--- config.mk ---
export PLATFORM = ihp-sg13g2
export DESIGN_NAME = seg_scan_driver
export DESIGN_NICKNAME = d
export VERILOG_FILES = /design/src/rtl/seg_scan_driver_pkg.sv /design/src/rtl/seg_scan_driver_decoder.sv /design/src/rtl/seg_scan_driver.sv
export SDC_FILE = /design/constraint.sdc
export NUM_CORES = 1
export LEC_CHECK = 0
export ABC_AREA = 1
export BUFFER_PORTS_ARGS = -buffer_cell sg13g2_buf_2
export CAP_MARGIN = 20
export CORE_ASPECT_RATIO = 0.8
export CORE_UTILIZATION = 47
export DETAILED_ROUTE_END_ITERATION = 7
export GPL_ROUTABILITY_DRIVEN = 0
export PLACE_DENSITY = 0.75
export SYNTH_ARGS = -nofsm -noshare
export SYNTH_HDL_FRONTEND = slang
export SYNTH_HIERARCHICAL = 1
export SYNTH_SLANG_ARGS = --single-unit
--- constraint.sdc ---
create_clock -name clk -period 1.8 [get_ports clk]
set_clock_uncertainty 0.05 [all_clocks]
set_input_delay 0.09 -clock clk [delete_from_list [all_inputs] [get_ports clk]]
set_output_delay 0.09 -clock clk [all_outputs]
set_load 0.005 [all_outputs]
--- src/rtl/seg_scan_driver_pkg.sv ---
// Shared types and the hex-to-7-segment table for the scanned display driver.
package seg_scan_driver_pkg;

  typedef logic [3:0] nibble_t;
  typedef logic [6:0] seg7_t;   // {g,f,e,d,c,b,a}, 1 = segment lit

  typedef enum logic {
    PH_BLANK,
    PH_ON
  } phase_e;

  localparam seg7_t HEX7SEG [16] = '{
    7'h3F, 7'h06, 7'h5B, 7'h4F,   // 0 1 2 3
    7'h66, 7'h6D, 7'h7D, 7'h07,   // 4 5 6 7
    7'h7F, 7'h6F, 7'h77, 7'h7C,   // 8 9 A b
    7'h39, 7'h5E, 7'h79, 7'h71    // C d E F
  };

endpackage

--- src/rtl/seg_scan_driver_decoder.sv ---
// Combinational hex nibble to active-high 7-segment pattern.
module hex7seg_decoder
  import seg_scan_driver_pkg::*;
(
  input  nibble_t i_nib,
  output seg7_t   o_seg
);

  assign o_seg = HEX7SEG[i_nib];

endmodule

--- src/rtl/seg_scan_driver.sv ---
// Time-multiplexed 7-segment scanner with double-buffered data, anti-ghost
// blanking, PWM brightness, per-digit blanking and leading-zero suppression.
module seg_scan_driver
  import seg_scan_driver_pkg::*;
#(
  parameter int N_DIG       = 8,
  parameter int DIV         = 100000,
  parameter int BLANK_CYC   = 1000,
  parameter int AN_ACT_LOW  = 1,
  parameter int SEG_ACT_LOW = 1
) (
  input  logic               clk,
  input  logic               rst,
  input  logic [4*N_DIG-1:0] value_i,
  input  logic [N_DIG-1:0]   dp_i,
  input  logic               load_i,
  input  logic [N_DIG-1:0]   blank_i,
  input  logic               lz_en_i,
  input  logic [3:0]         bright_i,
  output logic               pending_o,
  output logic               frame_o,
  output logic [N_DIG-1:0]   AN,
  output logic [6:0]         SEG,
  output logic               DP
);

  localparam int CW = (DIV > 1) ? $clog2(DIV) : 1;
  localparam int IW = (N_DIG > 1) ? $clog2(N_DIG) : 1;

  localparam logic AN_INV  = (AN_ACT_LOW != 0);
  localparam logic SEG_INV = (SEG_ACT_LOW != 0);

  localparam logic [N_DIG-1:0] AN_OFF  = {N_DIG{AN_INV}};
  localparam seg7_t            SEG_OFF = {7{SEG_INV}};

  if (N_DIG < 1 || N_DIG > 8 || DIV < 2 || BLANK_CYC < 0 || BLANK_CYC >= DIV) begin : g_param_err
    $error("seg_scan_driver: illegal parameters N_DIG=%0d DIV=%0d BLANK_CYC=%0d",
           N_DIG, DIV, BLANK_CYC);
  end

  logic [CW-1:0]      r_ctr;
  logic [IW-1:0]      r_idx;
  logic [3:0]         r_pwm;
  logic [4*N_DIG-1:0] r_shd_val;
  logic [N_DIG-1:0]   r_shd_dp;
  logic [4*N_DIG-1:0] r_act_val;
  logic [N_DIG-1:0]   r_act_dp;
  logic               r_pending;
  logic [N_DIG-1:0]   r_an;
  seg7_t              r_seg;
  logic               r_dp;

  logic               w_ctr_last;
  logic               w_idx_last;
  logic               w_frame;
  phase_e             w_phase;
  nibble_t            w_nib;
  seg7_t              w_seg;
  logic               w_dp_sel;
  logic               w_blank_sel;
  logic               w_zero_sel;
  logic [N_DIG-1:0]   w_zero_hi;
  logic               w_run;
  logic               w_lit;
  logic [N_DIG-1:0]   w_an_hot;

  assign w_ctr_last = (r_ctr == CW'(DIV - 1));
  assign w_idx_last = (r_idx == IW'(N_DIG - 1));
  assign w_frame    = w_ctr_last && w_idx_last;
  assign w_phase    = (r_ctr < CW'(BLANK_CYC)) ? PH_BLANK : PH_ON;

  // w_zero_hi[k]: active nibbles k..N_DIG-1 are all zero (built from the top down).
  always_comb begin
    w_zero_hi = '0;
    w_run     = 1'b1;
    for (int unsigned i = 0; i < N_DIG; i++) begin
      w_run = w_run && (r_act_val[4*(N_DIG-1-i) +: 4] == 4'h0);
      w_zero_hi[N_DIG-1-i] = w_run;
    end
  end

  always_comb begin
    w_nib       = '0;
    w_dp_sel    = 1'b0;
    w_blank_sel = 1'b0;
    w_zero_sel  = 1'b0;
    for (int unsigned k = 0; k < N_DIG; k++) begin
      if (r_idx == IW'(k)) begin
        w_nib       = r_act_val[4*k +: 4];
        w_dp_sel    = r_act_dp[k];
        w_blank_sel = blank_i[k];
        w_zero_sel  = (k != 0) && w_zero_hi[k];
      end
    end
  end

  assign w_lit = (w_phase == PH_ON) && (r_pwm <= bright_i) && !w_blank_sel
              && !(lz_en_i && w_zero_sel);

  always_comb begin
    w_an_hot = '0;
    for (int unsigned k = 0; k < N_DIG; k++) begin
      if (r_idx == IW'(k)) w_an_hot[k] = w_lit;
    end
  end

  hex7seg_decoder u_dec (
    .i_nib (w_nib),
    .o_seg (w_seg)
  );

  always_ff @(posedge clk) begin
    if (rst) begin
      r_ctr <= '0;
      r_idx <= '0;
      r_pwm <= '0;
    end else begin
      if (w_ctr_last) begin
        r_ctr <= '0;
        r_idx <= w_idx_last ? '0 : r_idx + 1'b1;
      end else begin
        r_ctr <= r_ctr + 1'b1;
      end
      r_pwm <= (r_ctr == CW'(BLANK_CYC)) ? '0 : r_pwm + 1'b1;
    end
  end

  // Active copy only changes on the frame boundary, so a frame never mixes old and new digits.
  always_ff @(posedge clk) begin
    if (rst) begin
      r_shd_val <= '0;
      r_shd_dp  <= '0;
      r_act_val <= '0;
      r_act_dp  <= '0;
      r_pending <= 1'b0;
    end else begin
      if (load_i) begin
        r_shd_val <= value_i;
        r_shd_dp  <= dp_i;
      end
      if (w_frame && r_pending) begin
        r_act_val <= r_shd_val;
        r_act_dp  <= r_shd_dp;
      end
      if (load_i) begin
        r_pending <= 1'b1;
      end else if (w_frame) begin
        r_pending <= 1'b0;
      end
    end
  end

  always_ff @(posedge clk) begin
    if (rst) begin
      r_an  <= AN_OFF;
      r_seg <= SEG_OFF;
      r_dp  <= SEG_INV;
    end else begin
      r_an  <= w_an_hot ^ AN_OFF;
      r_seg <= w_lit ? (w_seg ^ SEG_OFF) : SEG_OFF;
      r_dp  <= w_lit ? (w_dp_sel ^ SEG_INV) : SEG_INV;
    end
  end

  assign pending_o = r_pending;
  assign frame_o   = w_frame;
  assign AN        = r_an;
  assign SEG       = r_seg;
  assign DP        = r_dp;

endmodule

==> results of run 1 <==
where the power goes:
group,total (uW),internal (uW),switching [uW]
clock,3690,2640,1050
combinational,268,126,142
sequential,3680,3670,14.9
total,7640,6430,1200
through the flow:
step,setup WS (ns),setup TNS [ns]
floorplan,0.3664,0
global placement,0.1863,0
detailed placement,0.1219,0
CTS,0.1004,0
global route,-0.002694,-0.002694
finish,0.1218,0
cell families (layout without fill, tap and decap cells):
family          count (synthesis)  count (layout)  synth area share
compound gates                193             193            0.1781
simple gates                  177             177            0.1545
flops                         121             121            0.5856
buf+inv                       113             331           0.07959
other cells                     1             121         0.0007170
xor+xnor                        1               1          0.001434
area by class of cell:
| class | count | area, um^2 | share of cell area |
|---|---|---|---|
| clock buffer | 49 | 1504 | 0.1056 |
| multi-input combinational | 371 | 3386 | 0.2376 |
| clock inverter | 7 | 38.10 | 0.002674 |
| inverter | 81 | 450.0 | 0.03158 |
| sequential | 121 | 5928 | 0.4160 |
| timing repair buffer | 194 | 2067 | 0.1450 |
| tie | 121 | 878.2 | 0.06162 |
tightest hold or removal path, stage by stage:
cell,delay (ns)
sg13g2_buf_2,0.05
sg13g2_nand2_1,0.05
sg13g2_nand3_1,0.06
sg13g2_nor4_2,0.06
sg13g2_buf_1,0.08
sg13g2_nand3_1,0.04
flip-flops by register name, indices dropped and copies added (netlist names):
name and count:
r_ctr 17, r_act_val 32, r_idx 3, AN 8, r_pwm 4, r_act_dp 8, SEG 7, r_shd_dp 8
pending_o 1, DP 1, r_shd_val 32
placed cells by master (no fill, tap or decap), types with 2 or more instances in the layout:
cell,Yosys,layout
sg13g2_nor4_1,9,9
sg13g2_nand2b_1,2,2
sg13g2_buf_2,3,80
sg13g2_buf_4,5,5
sg13g2_nand3_1,19,19
sg13g2_buf_16,0,16
sg13g2_inv_1,78,85
sg13g2_nand2_2,10,11
sg13g2_nor2b_1,4,4
sg13g2_dlygate4sd3_1,0,49
sg13g2_nor2b_2,4,4
sg13g2_buf_8,5,35
sg13g2_nand2_1,46,45
sg13g2_nand4_1,9,9
sg13g2_a22oi_1,21,21
sg13g2_nor2_1,40,40
sg13g2_nor2_2,9,9
sg13g2_nor3_2,2,2
sg13g2_buf_1,19,58
sg13g2_o21ai_1,87,87
sg13g2_tiehi,1,121
sg13g2_a221oi_1,2,2
sg13g2_inv_2,2,2
sg13g2_nor3_1,20,20
sg13g2_dfrbpq_1,121,121
sg13g2_a21oi_1,82,82
routing by layer:
layer	global-route usage	up-vias
Metal1	-	2702
Metal2	0.2149	2294
Metal3	0.1293	149
Metal4	0.004991	2
Metal5	0	-
how the worst max path moves through the flow:
stage                   from            to  slack, ns  cells after the start
finish                   rst  r_shd_val[4]       0.12                     10
global route        r_ctr[0]   r_act_dp[4]     -0.003                     14
detailed placement  r_ctr[0]   r_act_dp[1]       0.12                     14
CTS                 r_ctr[0]   r_act_dp[0]       0.10                     14
floorplan           r_idx[1]        SEG[3]       0.37                     13
global placement    r_ctr[0]  r_act_val[1]       0.19                     14
what timing repair did:
item                       4_1_cts  5_1_grt
setup endpoints to repair        0       36
hold buffers                    49        0
resized for setup                0        8
hold endpoints to repair        51        0
setup buffers                    0       10
==> results.md, run 1 <==
Drt:
- The Metal4 wirelength from detailed routing is 938 um.
- The number of optimization iterations in the first detailed-route pass is 4.
- The Metal3 wire length is just under 9 mm.
- Summing over every cut layer, the via total after detailed routing is 5147.
- The iteration-0 DRC count of the detailed router is approximately 270.
- The detailed-routing wirelength on Metal2 is roughly 11 mm.
- The number of remaining DRC errors is 0.
- After detailed routing, no signal wire sits above Metal5.
- After detailed routing, the total wire length is 20.65 mm.
- Dividing the detail-routed wire length by the instance count gives between 20 and 25 um.
- Using the TritonRoute via totals, the vias-per-cell ratio works out to 5.452.
- The count of nets left with antenna violations after detail routing is 0.

Layout:
- The share of final-layout standard cells stronger than drive strength 1 is 0.1769.
- The signed area change from the synthesized netlist to the final layout is 40.78%.
- The finished cells cover 14250 um^2.
- The antenna diode count is 0.
- Excluding fillers, the count of instances in the completed layout stands at 944.
- For this run, the post-layout net count is 995.
- The post-route core utilization is 0.6774.
- The layout has 956 filler cells.

Worst setup path:
- The category of the critical setup timing path is input port to flop.
- The startpoint identified for the worst register-to-register timing path is r_idx[1].
- The element type at the critical path end is a flop.
- The number of buffers and inverters on the critical path is 8.
- The critical path goes through dlygate4sd3_1, buf_2, inv_1, buf_1, buf_2, buf_1, buf_1, o21ai_1, dlygate4sd3_1, a21oi_1.
- The stage delay of the slowest cell on the critical path is roughly 0.41 ns.
- The most numerous cell type found on the critical path is sg13g2_buf_1.
- The length in cells of the worst reg-to-reg path is 10.
- The reg2reg setup slack is 0.14 ns.
- On the critical path, the stage with the largest delay is an instance of sg13g2_dlygate4sd3_1.
- The worst setup path is launched from an input port.
- The kind of cell with the highest combined delay along the critical path is buffers and inverters.
- Data on the critical path arrives at its endpoint at 1.87 ns.
- The capture instance of the worst register-to-register path is SEG[1].
- The critical path required time is 1.99 ns.
- The worst-path maximum fanout is 7.

Clock network:
- The root cell of the clock tree is sg13g2_buf_8.
- The deepest clock path buffer count is 3.
- The clock tree from TritonCTS is done.
- The number of sinks driven by the clock tree is about 120.
- Counting the buffers created by CTS gives a little under 50.
- The deepest level of the CTS H-tree is 5.
- The clock network latency to the later pin of the worst-skew pair is 0.36 ns.
- The clock-pin slew on the worst setup and hold paths is 0.02 ns.

Hold path:
- The cell count of the worst hold path is 6.
- The min-delay analysis places its worst path in the category input port to flop.
- The endpoint with the worst hold slack is SEG[3].
- The startpoint of the lowest-slack hold path is blank_i[7].

Pwr:
- The design draws between 7000 and 8000 uW.
- The leakage power summed over all cells is 0.5400 uW.
- In this run the power density over the cells is roughly 540 nW/um^2.
- The peak supply drop is 22.87 mV.

Synthesis:
- Yosys attributes the largest share of cell area to sg13g2_dfrbpq_1, sg13g2_o21ai_1, sg13g2_a21oi_1.
- Summing every instance area after synthesis gives slightly above 10000 um^2.
- The most frequent cell after synthesis is sg13g2_dfrbpq_1.
- For this run, the leading register cell type out of synthesis is sg13g2_dfrbpq_1.
- By count the netlist is led by sg13g2_dfrbpq_1, sg13g2_o21ai_1, sg13g2_a21oi_1, sg13g2_inv_1, sg13g2_nand2_1.
- Synthesis produced 606 cells.
- Of all cell types, the one taking the most synthesized area is sg13g2_dfrbpq_1.
- The total of flip-flops plus latches after synthesis is 121.
- The proportion of synthesized chip area in sequential cells is 0.5856.
- The number of different library cells in the post-synthesis netlist is 30.
- The Yosys step of the flow raised 4 warnings.
- The average cell area after synthesis is about 17 um^2.
- The area fraction of the dominant cell type after synthesis is 0.5856.

Global routing:
- The via count of the first global-routing pass is 5115.
- The initial antenna violation count came to 0.
- The total congestion overflow after global routing is 0.
- Entering global routing, the biggest net connects 17 pins.
- The first-pass GRT wire length is 33.14 mm.
- In the global route stage, overall resource usage came out at 0.08515.

Placed design:
- Summing all placed instances gives a cell area of 11800 um^2.
- Summed over all nets, the half-perimeter wirelength after detailed placement is 14.82 mm.
- The total placed cells including tap cells is 829.
- The count of buffers added on input and output ports is 73.

Floorplan:
- In this run the count of I/O pins placed on the die edge is 74.
- The total area inside the core boundary comes to 21040 um^2.
- The number of core rows is 34.
- The effective utilization at floorplan is 0.4812.
- Across the placement rows, the number of tap cells is 0.
- In this run the horizontal extent of the chip is 199.1 um.
- The area of the die is 33100 um^2.
- The height of the chip is 166.3 um.

STA:
- The number of max-slew violations in the final report is 0.
- Setup violations remaining at the end of the flow were counted as 0.
- Static timing analysis puts the maximum clock frequency at 0.5959 GHz.
- The number of max-fanout violations in the final report is 1.
- Setup repair after global routing could not meet its margin everywhere.
- The final hold slack is approximately 0.075 ns.
- The final worst-path cycle share is 0.9323.
- The worst-case headroom to the max-slew limit is 0.8548.
- The count of final hold-check violations was 0.
- The time the final worst path needs with I/O delays and setup is about 1.7 ns.
- The actual transition at the worst max-transition pin is 0.3641 ns.

Status:
- The checks that failed: max-fanout violations.
- The run finished, with violations left.

Flow run:
- The total of max-cap violations is 0.
No activity file was read; power rests on OpenSTA's default activity.
==> inputs of run 2 (changes only) <==
RECOVER_POWER = 25   (was unset)
SLEW_MARGIN = 15   (was unset)
==> run 2 against run 1 <==
The run still ends with max-fanout violations unresolved. Final area shrank 0.20%. Core utilization shrank 0.14 points. Non-clock buffer count unchanged. Die area did not move. Critical endpoint unchanged. Largest cell class unchanged. Highest routed layer unchanged.
==> results.md, run 2 (synthesis results as in run 1) <==
Pwr:
- The part of the power in the clock network is 0.483.
- The switching share of power is 0.1576.
- The net switching power of the design is 1204 uW.
- The design draws 7639 uW.
- The power share of the combinational group is 0.035.
- For this design the ratio of total power to cell area is 537.1 nW/um^2.
- The design internal power is 6435 uW.
- The share of total power in sequential cells is 0.482.
- The leakage power summed over all cells is roughly 0.54 uW.
- The worst-case IR drop observed on VDD is 22.68 mV.

Floorplan:
- The initial utilization of the core area, before any placement, comes to 0.4812.
- The die is 199.1 um wide.
- The area of the die is 33100 um^2.
- The number of well taps is 0.
- For this design the top-level I/O count stands at 74.
- The region available for standard cell placement spans about 21000 um^2.
- After floorplanning, the core was divided into 34 placement rows.
- The height of the chip is 166.3 um.

STA:
- The number of max-fanout violations in the final report came to 1.
- The count of final hold-check violations was 0.
- The final worst-path cycle share is 0.9306.
- The number of max-slew violations in the final report is 0.
- For this run, the top clock speed supported by timing is approximately 0.60 GHz.
- After layout, the minimum clock period comes to 1.675 ns.
- The final hold slack is 0.07713 ns.
- Setup repair after global routing could not meet its margin everywhere.
- The actual transition at the worst max-transition pin is 0.3513 ns.
- The aggregate negative setup slack is 0 ns.
- The final setup violation count is 0.
- The worst-case headroom to the max-slew limit is 0.8599.

Status:
- The flow ran to the end, but the final reports show violations.
- The checks that failed: max-fanout violations.

Drt:
- Summed over all layers, the routed wires come to a little over 20 mm.
- The via density per instance is ~5.4.
- The number of optimization iterations in the first detailed-route pass is 5.
- The count of nets left with antenna violations after detail routing is 0.
- In this run, the number of DRC markers left after iteration 0 of detailed routing was roughly 230.
- The average routed wire per standard cell is between 20 and 25 um.
- After detailed routing, the number of remaining DRC violations is 0.
- The final route contains roughly 5k vias.

Layout:
- The multi-input combinational cells in the finished layout cover a total of 3386 um^2.
- The post-route cell area is 14220 um^2.
- In the final design database the tool counted 995 nets.
- The count of cells in the finished layout, fillers not included, comes to 944.
- Registers take between 5000 and 6000 um^2.
- The library cells used most frequently in the layout, excluding fill and tap cells, are sg13g2_dfrbpq_1, sg13g2_tiehi, sg13g2_o21ai_1.
- The share of final-layout standard cells stronger than drive strength 1 is 0.1600.
- The count of fill cells added during filler insertion is 956.
- The antenna diode count is 0.
- Compared with the post-synthesis result, the final layout area differs by 40.49%.
- In the final layout, the registers with the most flip-flops are r_act_val (32), r_shd_val (32), r_ctr (17).

Placed design:
- Buffers placed on the I/O ports in this run total 73.
- Once placement finished, the instance area stood at 11800 um^2.
- Summed over all nets, the half-perimeter wirelength after detailed placement is ~15 mm.
- The total placed cells including tap cells is slightly above 800.

Global routing:
- Entering global routing, the biggest net connects 17 pins.
- The initial antenna violation count is 0.
- The first-pass GRT wire length is around 33 mm.
- The total congestion overflow after global routing is 0.
- The total routing usage reported by global routing is 0.08515.
- The via count of the first global-routing pass is 5115.

Worst setup path:
- Of all nets on the critical path, the largest fanout is 7.
- The worst setup path is launched from an input port.
- Data on the critical path is required at its endpoint by 1.99 ns.
- The arrival time of data at the critical path endpoint is 1.87 ns.
- The element type at the critical path end is a flop.
- The worst setup path is of the input port to flop kind.

Hold path:
- The worst hold path class is input port to flop.

Clock network:
- The deepest level of the CTS H-tree is 5.
- The TritonCTS buffer count is 49.
- The root cell of the clock tree is sg13g2_buf_8.
- For this design, the sink count on the clock tree is about 120.
- TritonCTS built the clock tree.
- The later pin in the worst-skew pair is clocked with a latency of 0.37 ns.
- The deepest clock path buffer count is 3.
- The clock-pin slew on the worst setup and hold paths is 0.02 ns.

Flow run:
- The total of max-cap violations is 0.
-- run 2: cell types whose count changed in the layout (fill, tap and decap cells not counted) --
cell,before,now
sg13g2_buf_1,58,74
sg13g2_buf_2,80,64
-- run 2: cell type report --
cell class	instances	area share
timing repair buffer	194	0.1433
sequential	121	0.4168
clock buffer	49	0.1058
inverter	81	0.03164
tie	121	0.06175
clock inverter	7	0.002679
multi-input combinational	371	0.2381
-- run 2: stage by stage --
step,setup WS (ns),utilization
3_5_place_dp,0.1219,0.5608
2_1_floorplan,0.3664,-
4_1_cts,0.1004,0.6722
6_report,0.1250,0.6760
5_1_grt,-0.002693,0.6760
3_3_place_gp,0.1863,0.5608
-- run 2: routing by layer --
metal | GRT usage | vias up | wire (um)
Metal3 | 0.1293 | 155 | 8661
Metal4 | 0.004991 | 2 | 1059
Metal1 | - | 2699 | -
Metal5 | 0 | - | 34
Metal2 | 0.2149 | 2285 | 10910
-- run 2: final timing paths --
kind / startpoint / end / slack (ns) / cells after the start
worst max-delay path: rst / r_shd_val[4] / 0.12 / 10
worst min-delay path: blank_i[7] / SEG[3] / 0.08 / 6
worst max register to register: r_idx[1] / SEG[1] / 0.15 / 10
worst min register to register: r_ctr[0] / r_ctr[0] / 0.24 / 1
-- run 2: what timing repair did --
item	4_1_cts	5_1_grt
setup buffers	0	10
gates resized for setup	0	8
hold endpoints to repair	51	0
hold buffers	49	0
endpoints found under the setup margin	0	36
-- run 2: power by group through the flow --
| stage | Sequential, uW | Clock [uW] | Combinational (uW) |
|---|---|---|---|
| finish | 3680 | 3690 | 268 |
| global route | 3690 | 3870 | 301 |
| CTS | 3680 | 3710 | 258 |
| detailed placement | 3710 | 0 | 191 |
| global placement | 3710 | 0 | 186 |
| floorplan | 3700 | 0 | 112 |
-- run 2: worst max-delay path, stage by stage --
cell                  delay [ns]
sg13g2_dlygate4sd3_1        0.36
sg13g2_buf_2                0.12
sg13g2_inv_1                0.09
sg13g2_buf_1                0.17
sg13g2_buf_2                0.15
sg13g2_buf_1                0.14
sg13g2_buf_1                0.17
sg13g2_o21ai_1              0.09
sg13g2_dlygate4sd3_1        0.41
sg13g2_a21oi_1              0.07
==> inputs of run 3 (changes only) <==
CTS_CLUSTER_DIAMETER = 80   (was unset)
PLACE_DENSITY = 0.74   (was 0.75)
SYNTH_HIERARCHICAL = unset   (was 1)
==> run 3 against run 2 <==
The run still ends with max-fanout violations unresolved. Final area is 0.64% higher. First-iteration DRC count is 6.9% lower. Synthesized cell count is 8.3% higher. Critical endpoint is now r_act_val[24].
==> results.md, run 3 <==
Global routing:
- The maximum number of pins on one net before global-route repair is 17.
- The initial antenna violation count is 0.
- For this run, the total global-route usage over all layers was measured as 0.08142.
- The total congestion overflow after global routing is 0.
- The via count of the first global-routing pass is ~5.3k.
- The first-pass GRT wire length is around 32 mm.

Flow run:
- The total of max-cap violations is 0.

Worst setup path:
- The launch point of the worst reg-to-reg path is r_ctr[13].
- The length in cells of the worst reg-to-reg path is 12.
- The arrival time of data at the critical path endpoint is 1.87 ns.
- The element type at the critical path end is a flop.
- The critical path required time is 1.99 ns.
- The reg2reg setup slack is between 0.1 and 0.15 ns.
- The worst setup path is of the flop to flop kind.
- The worst register-to-register path ends at r_act_val[24].
- The worst-path maximum fanout is 8.
- The launching element type of the critical path is a flop.

Drt:
- Using the TritonRoute via totals, the vias-per-cell ratio works out to about 5.2.
- Dividing the detail-routed wire length by the instance count gives 20.59 um.
- For this block, wires on Metal2 add up to 10.24 mm.
- The wire length reported by the detailed router is 20.03 mm.
- The Metal4 wirelength from detailed routing is 373 um.
- The number of remaining DRC errors is 0.
- Detailed routing inserted a total of 5094 vias.
- The first detailed-routing pass took 4 iterations.
- The iteration-0 DRC count of the detailed router is 215.
- The detail route stage leaves a number of antenna-violating nets equal to 0.
- The routed design uses 9.420 mm of Metal3 wire.

Layout:
- The total number of nets in the final design is slightly above 1k.
- The largest registers in the layout are r_act_val (32), r_shd_val (32), r_ctr (17).
- The finished cells cover 14310 um^2.
- In the layout the commonest cells are sg13g2_tiehi, sg13g2_dfrbpq_1, sg13g2_inv_1.
- The count of cells in the finished layout, fillers not included, comes to 973.
- The share of final-layout standard cells stronger than drive strength 1 is 0.1490.
- Leaving out fill and tap cells, the most frequent cell in the layout is sg13g2_tiehi.
- The signed area change from the synthesized netlist to the final layout is 37.61%.
- 0 antenna diodes ended up in the layout.
- Measured on the finished design, the core utilization comes to 0.6725.

STA:
- The count of final hold-check violations is 0.
- The time the final worst path needs with I/O delays and setup is 1.685 ns.
- The number of max-fanout violations in the final report is 1.
- For the final routed database, the setup TNS stands at 0 ns.
- The final setup violation count is 0.
- The worst-case headroom to the max-slew limit is 0.8671.
- The number of max-slew violations in the final report is 0.
- Dividing the final minimum period by the clock period gives 0.9359.
- The final hold slack is around 0.031 ns.
- At the pin with the least slew margin, the transition time is 0.3331 ns.
- The upper clock frequency limit is 0.5936 GHz.

Synthesis:
- Averaged over all synthesized cells, the footprint is 15.85 um^2.
- The most frequent cell after synthesis is sg13g2_dfrbpq_1.
- By count the netlist is led by sg13g2_dfrbpq_1, sg13g2_inv_1, sg13g2_o21ai_1, sg13g2_a21oi_1, sg13g2_nand2_1.
- The share of the Yosys chip area taken by registers is 0.5700.
- After synthesis, the cell types taking the most area are sg13g2_dfrbpq_1, sg13g2_o21ai_1, sg13g2_a21oi_1.
- The cell type contributing the most total cell area after synthesis is sg13g2_dfrbpq_1.
- In this run, distinct cell masters in the synthesized netlist total 30.
- Among all flip-flop cells after synthesis, the most frequent one is sg13g2_dfrbpq_1.
- The total of warnings raised by yosys is 1.
- The mapped netlist covers roughly 10000 um^2.
- The number of instances in the synthesized netlist is 656.
- Counting flops and latches in the post-synthesis netlist gives about 120.
- Of the post-synthesis cell area, the dominant cell type holds 0.5700.

Placed design:
- The number of input and output port buffers inserted is 73.
- The instance area after placement is 11970 um^2.
- The total placed cells including tap cells is 865.
- The HPWL after detailed placement is 14.19 mm.

Status:
- The checks that failed: max-fanout violations.
- The flow ran to the end, but the final reports show violations.

Floorplan:
- In this run the standard cell core region covers 21280 um^2.
- The floorplan has 34 rows.
- From bottom edge to top edge, the die measures approximately 170 um.
- The effective utilization at floorplan is 0.4887.
- The floorplan step set the die width to roughly 200 um.
- During tapcell insertion the tool placed 0 well taps.
- The die covers about 34000 um^2.
- Pin placement for this block handled 74 I/O pins.

Pwr:
- The analysis attributes to cell leakage a power of 0.5349 uW.
- Dividing total power by cell area gives a power density of 532.9 nW/um^2.
- The peak supply drop is 15.54 mV.

Clock network:
- The root cell of the clock tree is sg13g2_buf_8.
- Clock-pin slew was measured on the worst setup and hold paths at roughly 0.020 ns.
- The H-tree generated during clock tree synthesis spans 5 levels.
- The tree built by TritonCTS fans out to 121 sinks.
- TritonCTS built the clock tree.
- The longest clock path from root to sink contains 3 buffers.
- The clock network latency to the later pin of the worst-skew pair is 0.36 ns.
- The TritonCTS buffer count is 49.

Hold path:
- The startpoint of the lowest-slack hold path is blank_i[6].
- In this run the worst hold path is classified as input port to flop.
- The cell count of the worst hold path is 5.
- The endpoint with the worst hold slack is AN[2].
## run 3: worst max path at each step
stage / endpoint / cells past startpoint / start / slack (ns)
global route: r_act_val[9] / 12 / r_ctr[11] / -0.01
floorplan: r_ctr[16] / 15 / r_ctr[0] / 0.43
finish: r_act_val[24] / 12 / r_ctr[13] / 0.12
global placement: r_act_val[21] / 15 / r_ctr[0] / 0.20
CTS: r_act_val[24] / 12 / r_ctr[13] / 0.11
detailed placement: r_act_val[24] / 12 / r_ctr[13] / 0.13
## run 3: worst max-delay path, cell delays in order (launching register included)
cell and delay, ns:
sg13g2_dfrbpq_1 0.17, sg13g2_inv_1 0.07, sg13g2_nand3_1 0.15, sg13g2_nor4_2 0.20, sg13g2_nand2_2 0.10, sg13g2_nor2_2 0.08
sg13g2_nand2_1 0.09, sg13g2_inv_2 0.05, sg13g2_nand2_2 0.15, sg13g2_buf_2 0.15, sg13g2_buf_1 0.13, sg13g2_o21ai_1 0.11
sg13g2_a21oi_1 0.05
## run 3: cell families after synthesis
logic type,Yosys count,synth area share
and+or+nand+nor,184,0.1553
xor gates and xnor gates,1,0.001396
AOI/OAI and AO/OA,198,0.1765
DFF,121,0.5700
other,1,0.0006979
buffers and inverters,151,0.09613
## run 3: cell type report
cell class	instances	area, um^2
repair buffers	174	1823
clock buffers	49	1504
flip-flops and latches	121	5929
clock inverters	7	38.10
multi-input cells	383	3476
inverters	118	662.3
tie cells	121	878.2
fillers	1041	6971
## run 3: timing repair
action | 4_1_cts | 5_1_grt
hold buffers | 49 | 0
setup buffers | 0 | 3
resized for setup | 0 | 2
setup endpoints to repair | 0 | 23
hold endpoints to repair | 47 | 0
## run 3: power breakdown
part           total (uW)  switching (uW)  internal (uW)
Sequential           3700            28.0           3670
Combinational         264             135            129
Clock                3670            1030           2640
## run 3: stage by stage
step | setup slack [ns] | power [uW]
3_3_place_gp | 0.2030 | 3903
4_1_cts | 0.1068 | 7646
2_1_floorplan | 0.4331 | 3825
3_5_place_dp | 0.1266 | 3908
6_report | 0.1154 | 7627
5_1_grt | -0.01233 | 7842
## run 3: metal layers
metal / vias up / track usage / share of wire
Metal3: 85 / 0.1402 / 0.47
Metal4: 0 / 0 / 0.019
Metal1: 2773 / - / -
Metal5: - / 0 / 0
Metal2: 2236 / 0.1894 / 0.51
